## config.mk

```make
export PLATFORM = ihp-sg13g2
export DESIGN_NAME = alu_issue_arbiter_flat
export DESIGN_NICKNAME = d
export VERILOG_FILES = /design/src/rtl/alu_issue_arbiter_if.sv /design/src/rtl/alu_issue_arbiter.sv /design/src/flat_wrapper.sv
export SDC_FILE = /design/constraint.sdc
export NUM_CORES = 1
export LEC_CHECK = 0
export BUFFER_PORTS_ARGS = -buffer_cell sg13g2_buf_2
export CAP_MARGIN = 20
export CORE_MARGIN = 25
export CORE_UTILIZATION = 45
export CTS_BUF_LIST = sg13g2_buf_16
export DETAILED_ROUTE_END_ITERATION = 16
export PLACE_DENSITY = 0.9
export SETUP_SLACK_MARGIN = 0.15
export SLEW_MARGIN = 20
export SYNTH_ARGS = -nofsm -noshare
export SYNTH_HDL_FRONTEND = slang
export SYNTH_SLANG_ARGS = --single-unit
export TNS_END_PERCENT = 5
```

## constraint.sdc

```tcl
create_clock -name clk -period 12.3 [get_ports clk]
set_input_delay 2.46 -clock clk [delete_from_list [all_inputs] [get_ports clk]]
set_output_delay 2.46 -clock clk [all_outputs]
set_load 0.005 [all_outputs]
```

## src/rtl/alu_issue_arbiter_if.sv

```systemverilog
// Request, ALU and response bundle of the two-slot ALU issue arbiter.
// slave = arbiter side; master = requesters, ALU and response consumer.
`ifndef LEN_DATA
`define LEN_DATA 64
`endif
`ifndef LEN_TYPE_ALU
`define LEN_TYPE_ALU 5
`endif

interface alu_issue_arbiter_if #(
  parameter int DATA_W = `LEN_DATA,
  parameter int CODE_W = `LEN_TYPE_ALU
);
  logic [1:0]          req_valid;
  logic [1:0]          req_ready;
  logic [2*DATA_W-1:0] req_a;
  logic [2*DATA_W-1:0] req_b;
  logic [2*DATA_W-1:0] req_imm;
  logic [15:0]         req_cin;
  logic [2*CODE_W-1:0] req_code;

  logic                alu_en;
  logic [DATA_W-1:0]   alu_a;
  logic [DATA_W-1:0]   alu_b;
  logic [DATA_W-1:0]   alu_imm;
  logic [7:0]          alu_cin;
  logic [CODE_W-1:0]   alu_code;
  logic [DATA_W-1:0]   alu_result;
  logic [DATA_W-1:0]   alu_ex_result;
  logic                alu_cout;
  logic                alu_rdy;

  logic                rsp_valid;
  logic                rsp_ready;
  logic                rsp_id;
  logic [DATA_W-1:0]   rsp_result;
  logic [DATA_W-1:0]   rsp_ex_result;
  logic                rsp_cout;
  logic                rsp_err;

  modport slave (
    input  req_valid, req_a, req_b, req_imm, req_cin, req_code,
    output req_ready,
    output alu_en, alu_a, alu_b, alu_imm, alu_cin, alu_code,
    input  alu_result, alu_ex_result, alu_cout, alu_rdy,
    output rsp_valid, rsp_id, rsp_result, rsp_ex_result,
    output rsp_cout, rsp_err,
    input  rsp_ready
  );

  modport master (
    output req_valid, req_a, req_b, req_imm, req_cin, req_code,
    input  req_ready,
    input  alu_en, alu_a, alu_b, alu_imm, alu_cin, alu_code,
    output alu_result, alu_ex_result, alu_cout, alu_rdy,
    input  rsp_valid, rsp_id, rsp_result, rsp_ex_result,
    input  rsp_cout, rsp_err,
    output rsp_ready
  );
endinterface

```

## src/rtl/alu_issue_arbiter.sv

```systemverilog
// Round-robin share of one multi-cycle ALU between two issue slots.
// Ports: clk, rst (async, active high), bus (alu_issue_arbiter_if.slave):
//   req_* per-slot requests, alu_* ALU start/operands/results,
//   rsp_* valid/ready response to the served slot.
// Option: define ALU_ISSUE_ARBITER_TIMEOUT_EN to abort a WAIT after
//   TIMEOUT cycles without alu_rdy (response flagged with rsp_err).
`ifndef LEN_DATA
`define LEN_DATA 64
`endif
`ifndef LEN_TYPE_ALU
`define LEN_TYPE_ALU 5
`endif

module alu_issue_arbiter #(
  parameter int DATA_W  = `LEN_DATA,
  parameter int CODE_W  = `LEN_TYPE_ALU,
  parameter int TIMEOUT = 64
) (
  input  logic clk,
  input  logic rst,
  alu_issue_arbiter_if.slave bus
);

  typedef enum logic [1:0] {
    IDLE,
    ISSUE,
    WAIT,
    RESP
  } state_e;

  state_e              state_q, state_d;
  logic                rr_q, rr_d;
  logic                alu_en_q, alu_en_d;
  logic [DATA_W-1:0]   alu_a_q, alu_a_d;
  logic [DATA_W-1:0]   alu_b_q, alu_b_d;
  logic [DATA_W-1:0]   alu_imm_q, alu_imm_d;
  logic [7:0]          alu_cin_q, alu_cin_d;
  logic [CODE_W-1:0]   alu_code_q, alu_code_d;
  logic                rsp_valid_q, rsp_valid_d;
  logic                rsp_id_q, rsp_id_d;
  logic [DATA_W-1:0]   rsp_res_q, rsp_res_d;
  logic [DATA_W-1:0]   rsp_ex_q, rsp_ex_d;
  logic                rsp_cout_q, rsp_cout_d;

`ifdef ALU_ISSUE_ARBITER_TIMEOUT_EN
  localparam int CNT_W = $clog2(TIMEOUT + 1);
  logic [CNT_W-1:0]    cnt_q, cnt_d;
  logic                rsp_err_q, rsp_err_d;
`else
  logic [31:0]         unused_timeout;
  assign unused_timeout = 32'(TIMEOUT);
`endif

  logic any;
  logic win;

  // Pointer slot wins if requesting, otherwise the other slot.
  always_comb begin
    any = |bus.req_valid;
    win = bus.req_valid[rr_q] ? rr_q : ~rr_q;
  end

  // Gated by rst so no grant is visible while reset is held.
  assign bus.req_ready =
    (!rst && state_q == IDLE && any) ?
    (win ? 2'b10 : 2'b01) : 2'b00;

  always_comb begin
    state_d    = state_q;
    rr_d       = rr_q;
    alu_en_d   = 1'b0;
    alu_a_d    = alu_a_q;
    alu_b_d    = alu_b_q;
    alu_imm_d  = alu_imm_q;
    alu_cin_d  = alu_cin_q;
    alu_code_d = alu_code_q;
    rsp_valid_d = rsp_valid_q;
    rsp_id_d   = rsp_id_q;
    rsp_res_d  = rsp_res_q;
    rsp_ex_d   = rsp_ex_q;
    rsp_cout_d = rsp_cout_q;
`ifdef ALU_ISSUE_ARBITER_TIMEOUT_EN
    cnt_d      = cnt_q;
    rsp_err_d  = rsp_err_q;
`endif
    unique case (state_q)
      IDLE: begin
        if (any) begin
          alu_a_d    = win ? bus.req_a[2*DATA_W-1:DATA_W]
                           : bus.req_a[DATA_W-1:0];
          alu_b_d    = win ? bus.req_b[2*DATA_W-1:DATA_W]
                           : bus.req_b[DATA_W-1:0];
          alu_imm_d  = win ? bus.req_imm[2*DATA_W-1:DATA_W]
                           : bus.req_imm[DATA_W-1:0];
          alu_cin_d  = win ? bus.req_cin[15:8]
                           : bus.req_cin[7:0];
          alu_code_d = win ? bus.req_code[2*CODE_W-1:CODE_W]
                           : bus.req_code[CODE_W-1:0];
          rsp_id_d   = win;
          alu_en_d   = 1'b1;
          state_d    = ISSUE;
        end
      end
      ISSUE: begin
        // alu_rdy deliberately ignored here.
        state_d = WAIT;
`ifdef ALU_ISSUE_ARBITER_TIMEOUT_EN
        cnt_d   = '0;
`endif
      end
      WAIT: begin
        if (bus.alu_rdy) begin
          rsp_res_d   = bus.alu_result;
          rsp_ex_d    = bus.alu_ex_result;
          rsp_cout_d  = bus.alu_cout;
          rsp_valid_d = 1'b1;
          state_d     = RESP;
`ifdef ALU_ISSUE_ARBITER_TIMEOUT_EN
          rsp_err_d   = 1'b0;
        end else if (cnt_q == CNT_W'(TIMEOUT - 1)) begin
          rsp_res_d   = '0;
          rsp_ex_d    = '0;
          rsp_cout_d  = 1'b0;
          rsp_err_d   = 1'b1;
          rsp_valid_d = 1'b1;
          state_d     = RESP;
        end else begin
          cnt_d = cnt_q + 1'b1;
`endif
        end
      end
      RESP: begin
        if (bus.rsp_ready) begin
          rsp_valid_d = 1'b0;
          rr_d        = ~rsp_id_q;
          state_d     = IDLE;
        end
      end
      default: state_d = IDLE;
    endcase
  end

  always_ff @(posedge clk or posedge rst) begin
    if (rst) begin
      state_q     <= IDLE;
      rr_q        <= 1'b0;
      alu_en_q    <= 1'b0;
      alu_a_q     <= '0;
      alu_b_q     <= '0;
      alu_imm_q   <= '0;
      alu_cin_q   <= '0;
      alu_code_q  <= '0;
      rsp_valid_q <= 1'b0;
      rsp_id_q    <= 1'b0;
      rsp_res_q   <= '0;
      rsp_ex_q    <= '0;
      rsp_cout_q  <= 1'b0;
`ifdef ALU_ISSUE_ARBITER_TIMEOUT_EN
      cnt_q       <= '0;
      rsp_err_q   <= 1'b0;
`endif
    end else begin
      state_q     <= state_d;
      rr_q        <= rr_d;
      alu_en_q    <= alu_en_d;
      alu_a_q     <= alu_a_d;
      alu_b_q     <= alu_b_d;
      alu_imm_q   <= alu_imm_d;
      alu_cin_q   <= alu_cin_d;
      alu_code_q  <= alu_code_d;
      rsp_valid_q <= rsp_valid_d;
      rsp_id_q    <= rsp_id_d;
      rsp_res_q   <= rsp_res_d;
      rsp_ex_q    <= rsp_ex_d;
      rsp_cout_q  <= rsp_cout_d;
`ifdef ALU_ISSUE_ARBITER_TIMEOUT_EN
      cnt_q       <= cnt_d;
      rsp_err_q   <= rsp_err_d;
`endif
    end
  end

  assign bus.alu_en        = alu_en_q;
  assign bus.alu_a         = alu_a_q;
  assign bus.alu_b         = alu_b_q;
  assign bus.alu_imm       = alu_imm_q;
  assign bus.alu_cin       = alu_cin_q;
  assign bus.alu_code      = alu_code_q;
  assign bus.rsp_valid     = rsp_valid_q;
  assign bus.rsp_id        = rsp_id_q;
  assign bus.rsp_result    = rsp_res_q;
  assign bus.rsp_ex_result = rsp_ex_q;
  assign bus.rsp_cout      = rsp_cout_q;
`ifdef ALU_ISSUE_ARBITER_TIMEOUT_EN
  assign bus.rsp_err       = rsp_err_q;
`else
  assign bus.rsp_err       = 1'b0;
`endif

endmodule

```

## src/flat_wrapper.sv

```systemverilog
// flat-port wrapper written by rule: the top's interface ports become plain ports
module alu_issue_arbiter_flat 
#(
  parameter int DATA_W  = `LEN_DATA,
  parameter int CODE_W  = `LEN_TYPE_ALU,
  parameter int TIMEOUT = 64
)
  (clk, rst, bus_req_valid, bus_req_a, bus_req_b, bus_req_imm, bus_req_cin, bus_req_code, bus_req_ready, bus_alu_en, bus_alu_a, bus_alu_b, bus_alu_imm, bus_alu_cin, bus_alu_code, bus_alu_result, bus_alu_ex_result, bus_alu_cout, bus_alu_rdy, bus_rsp_valid, bus_rsp_id, bus_rsp_result, bus_rsp_ex_result, bus_rsp_cout, bus_rsp_err, bus_rsp_ready);
  alu_issue_arbiter_if #(.DATA_W(DATA_W), .CODE_W(CODE_W)) bus_i ();
  input  logic clk;
  input  logic rst;
  input wire logic [$bits(bus_i.req_valid)-1:0] bus_req_valid;
  input wire logic [$bits(bus_i.req_a)-1:0] bus_req_a;
  input wire logic [$bits(bus_i.req_b)-1:0] bus_req_b;
  input wire logic [$bits(bus_i.req_imm)-1:0] bus_req_imm;
  input wire logic [$bits(bus_i.req_cin)-1:0] bus_req_cin;
  input wire logic [$bits(bus_i.req_code)-1:0] bus_req_code;
  output wire logic [$bits(bus_i.req_ready)-1:0] bus_req_ready;
  output wire logic [$bits(bus_i.alu_en)-1:0] bus_alu_en;
  output wire logic [$bits(bus_i.alu_a)-1:0] bus_alu_a;
  output wire logic [$bits(bus_i.alu_b)-1:0] bus_alu_b;
  output wire logic [$bits(bus_i.alu_imm)-1:0] bus_alu_imm;
  output wire logic [$bits(bus_i.alu_cin)-1:0] bus_alu_cin;
  output wire logic [$bits(bus_i.alu_code)-1:0] bus_alu_code;
  input wire logic [$bits(bus_i.alu_result)-1:0] bus_alu_result;
  input wire logic [$bits(bus_i.alu_ex_result)-1:0] bus_alu_ex_result;
  input wire logic [$bits(bus_i.alu_cout)-1:0] bus_alu_cout;
  input wire logic [$bits(bus_i.alu_rdy)-1:0] bus_alu_rdy;
  output wire logic [$bits(bus_i.rsp_valid)-1:0] bus_rsp_valid;
  output wire logic [$bits(bus_i.rsp_id)-1:0] bus_rsp_id;
  output wire logic [$bits(bus_i.rsp_result)-1:0] bus_rsp_result;
  output wire logic [$bits(bus_i.rsp_ex_result)-1:0] bus_rsp_ex_result;
  output wire logic [$bits(bus_i.rsp_cout)-1:0] bus_rsp_cout;
  output wire logic [$bits(bus_i.rsp_err)-1:0] bus_rsp_err;
  input wire logic [$bits(bus_i.rsp_ready)-1:0] bus_rsp_ready;
  assign bus_i.req_valid = bus_req_valid;
  assign bus_i.req_a = bus_req_a;
  assign bus_i.req_b = bus_req_b;
  assign bus_i.req_imm = bus_req_imm;
  assign bus_i.req_cin = bus_req_cin;
  assign bus_i.req_code = bus_req_code;
  assign bus_req_ready = bus_i.req_ready;
  assign bus_alu_en = bus_i.alu_en;
  assign bus_alu_a = bus_i.alu_a;
  assign bus_alu_b = bus_i.alu_b;
  assign bus_alu_imm = bus_i.alu_imm;
  assign bus_alu_cin = bus_i.alu_cin;
  assign bus_alu_code = bus_i.alu_code;
  assign bus_i.alu_result = bus_alu_result;
  assign bus_i.alu_ex_result = bus_alu_ex_result;
  assign bus_i.alu_cout = bus_alu_cout;
  assign bus_i.alu_rdy = bus_alu_rdy;
  assign bus_rsp_valid = bus_i.rsp_valid;
  assign bus_rsp_id = bus_i.rsp_id;
  assign bus_rsp_result = bus_i.rsp_result;
  assign bus_rsp_ex_result = bus_i.rsp_ex_result;
  assign bus_rsp_cout = bus_i.rsp_cout;
  assign bus_rsp_err = bus_i.rsp_err;
  assign bus_i.rsp_ready = bus_rsp_ready;
  alu_issue_arbiter #(.DATA_W(DATA_W), .CODE_W(CODE_W), .TIMEOUT(TIMEOUT)) u_core (.clk(clk), .rst(rst), .bus(bus_i));
endmodule
```

==> results.py <==
metrics = {
    "job": {
        "drv_cap": 0,
    },
    "global_route": {
        "grt_max_degree": 9,
        "grt_pass1_wl_um": 147000,
        "grt_pass1_vias": 16071,
        "grt-ovfl-total": 0,
        "grt_use_total_pct": 15.1,
        "antenna_found_initial": 0,
    },
    "critical_path": {
        "crit_path_end_kind": "primary output",
        "reg2reg_depth": 11,
        "cp.required_ns": 9.84,
        "worstPathCellList": "buf_2 > inv_1 > buf_1 > and2_1 > buf_2",
        "worst-path-max-fanout": 8,
        "cp.depth": 5,
        "r2r-end": "u_core.bus.alu_b[12]",
        "worstPathArrival_ns": 3.17,
        "setup.worst_path.start": "rst",
        "reg2reg_slack_ns": 9.75,
        "start_kind": "input pin",
        "crit_buf_inv": 4,
        "cp-endpoint": "bus_req_ready[1]",
        "slowest_stage": "buf_1",
        "slowest_delay_ns": 0.22,
        "r2r_start": "u_core.state_q[1]",
        "crit_family": "buffers and inverters",
        "critical_path_class": "in2out",
        "critPathMostFrequentCell": "buf_2",
    },
    "synthesis": {
        "synth_top_area_cell": "dfrbpq_1",
        "seq_area_frac_synth_pct": 60.2,
        "synthCells": 1424,
        "synthDistinctLibCells": 22,
        "syn_avg_cell_area_um2": 19.4,
        "synth_top_area_share_pct": 60.2,
        "synth_area_leaders": "dfrbpq_1, a221oi_1, mux2_1",
        "syn_nets": 1969,
        "ys_warn_count": 1,
        "netlist_area_um2": 27700,
        "ys_seq_elements": 340,
    },
    "floorplanning": {
        "num_tap_cells": 0,
        "io_pins": 885,
        "rows": 65,
        "initial_core_util_pct": 45.6,
        "die_width_um": 298,
        "die_h_um": 298,
        "core_um2": 60700,
        "dieArea_um2": 88800,
    },
    "power": {
        "pwr-share-comb_pct": 26.6,
        "p_sw_mw": 1.24,
        "power.density_nw_per_um2": 123,
        "sw_frac_of_total_pct": 26.2,
        "leakage_nw": 1780,
        "p_clk_share_pct": 21.6,
        "peakVddDrop_v": 0.00113,
        "p_int_mw": 3.49,
        "share_seq_of_total_power_pct": 51.8,
    },
    "finish": {
        "nFillCells": 2610,
        "drive_gt1_share_pct": 38.4,
        "final_common_cell": "buf_2",
        "multi_input_area_um2": 7380,
        "final_cell_mix": "buf_2, inv_1, dfrbpq_1, a21oi_1, a221oi_1",
        "layout.nets": 3001,
        "fin_cells": 2460,
        "syn_to_final_growth_pct": 38.7,
        "final-seq-area_um2": 16700,
        "antenna_cells": 0,
    },
    "min_path": {
        "worstHoldPathType": "reg2reg",
    },
    "timing": {
        "worstMarginPinSlew_ns": 0.450,
        "period_needed_ns": 5.63,
        "fin_worst_skew_ns": 0.00742,
        "rsz0062_at_grt": "false",
        "hold_violations": 0,
        "post-route-period-util_pct": 45.7,
        "hold_ws_ns": 0.288,
        "slew_headroom_pct": 82.1,
        "drv_fanout": 0,
        "setup_tns_ns": 0,
        "setup_violations": 0,
        "fmax_mhz": 178,
        "slew_viol_final": 0,
    },
    "clock_tree": {
        "clockBufferDepth": 3,
        "cts_tree": "built",
        "postCtsSetupBuffers": 0,
        "htreeDepth": 3,
        "clk_latency_ns": 0.27,
        "cts.sinks": 340,
        "hold_buffers": 0,
        "numCtsBuffers": 52,
        "ctsResizeCount": 0,
        "cts.root.buffer_cell": "buf_16",
        "clk_pin_slew_ns": 0.02,
    },
    "place": {
        "gpl.final_weighted_congestion": 0.670,
        "io_buffers": 883,
        "dp_hpwl_um": 87200,
        "dp.cells": 2402,
    },
    "route": {
        "dr.pass1.iters": 5,
        "wl_metal2_um": 49800,
        "antenna_left": 0,
        "wl_metal3_um": 48600,
        "wire_per_inst_um": 43.9,
        "vias_per_cell": 6.65,
        "drc": 0,
        "finalWirelength_um": 108000,
        "vias": 16348,
        "wl_metal4_um": 8870,
        "drt_iter0_drc": 2000,
    },
    "run_status": {
        "status": "complete, no violations",
    },
}
==> worst min-delay path by stage <==
stage / cells past startpoint / to / start
after floorplan: 2 / u_core.rr_q / u_core.rr_q
after detailed placement: 2 / u_core.bus.alu_cin[0] / u_core.bus.alu_cin[0]
after CTS: 2 / u_core.bus.alu_cin[0] / u_core.bus.alu_cin[0]
after global placement: 2 / u_core.bus.alu_b[35] / u_core.bus.alu_b[35]
final: 2 / u_core.bus.alu_imm[3] / u_core.bus.alu_imm[3]
after global routing: 2 / u_core.bus.alu_a[63] / u_core.bus.alu_a[63]
==> power by group through the flow <==
stage	Combinational (mW)	Clock (mW)	Sequential, mW
after detailed placement	1.21	0	2.43
after CTS	1.24	1.02	2.44
after global placement	1.15	0	2.41
after floorplan	0.505	0	2.42
after global routing	1.34	1.05	2.48
final	1.26	1.02	2.45
==> worst min-delay path, cell delays in order (launching register included) <==
cell	delay, ns
dfrbpq_1	0.17
a21oi_1	0.05
a221oi_1	0.04
==> stage by stage <==
step                      worst slack (ns)  power [mW]  util (%)  area [um2]
after floorplan                       1.96        2.93         -       27700
after global placement                6.65        3.57      58.9       35800
after detailed placement              6.66        3.64      58.9       35800
after CTS                             6.66        4.70      63.2       38400
after global routing                  6.61        4.87      63.2       38400
final                                 6.67        4.73      63.2       38400
==> logic make-up after synthesis <==
| group | after synthesis | share of synthesized area [%] |
|---|---|---|
| flops | 340 | 60.2 |
| buf+inv | 522 | 13.1 |
| compound gates | 414 | 17.6 |
| mux | 129 | 8.46 |
| other cells | 1 | 0.0262 |
| simple gates | 18 | 0.603 |
==> registers in the layout (all words and copies together), names as in the netlist, 2 cells and up <==
name                      count
u_core.bus.alu_a             64
u_core.bus.alu_b             64
u_core.bus.alu_cin            8
u_core.bus.alu_code           5
u_core.bus.alu_imm           64
u_core.bus.rsp_ex_result     64
u_core.bus.rsp_result        64
u_core.state_q                2
==> final cells by class <==
type                            instances  area share, %
Sequential cell                       340           43.4
Timing Repair Buffer                 1087           24.7
Multi-Input combinational cell        561           19.2
Clock buffer                           57           6.74
Inverter                              413           5.86
Clock inverter                          1         0.0284
Tie cell                                1         0.0189
==> routing by layer <==
metal   global-route usage (%)  part of all wire (%)
Metal2                    35.4                    46
Metal3                    24.0                    45
Metal4                    2.19                   8.2
Metal5                   0.343                  0.71
==> cell usage after synthesis (all sizes together) <==
library cell	count
or2	1
nor2	2
a21oi	207
nand3b	2
and2	2
inv	413
buf	109
nand2	6
mux2	129
o21ai	2
a221oi	205
nand3	1
tielo	1
nor2b	1
nand2b	1
and3	2
dfrbpq	340
(Power assumes the default switching activity.)
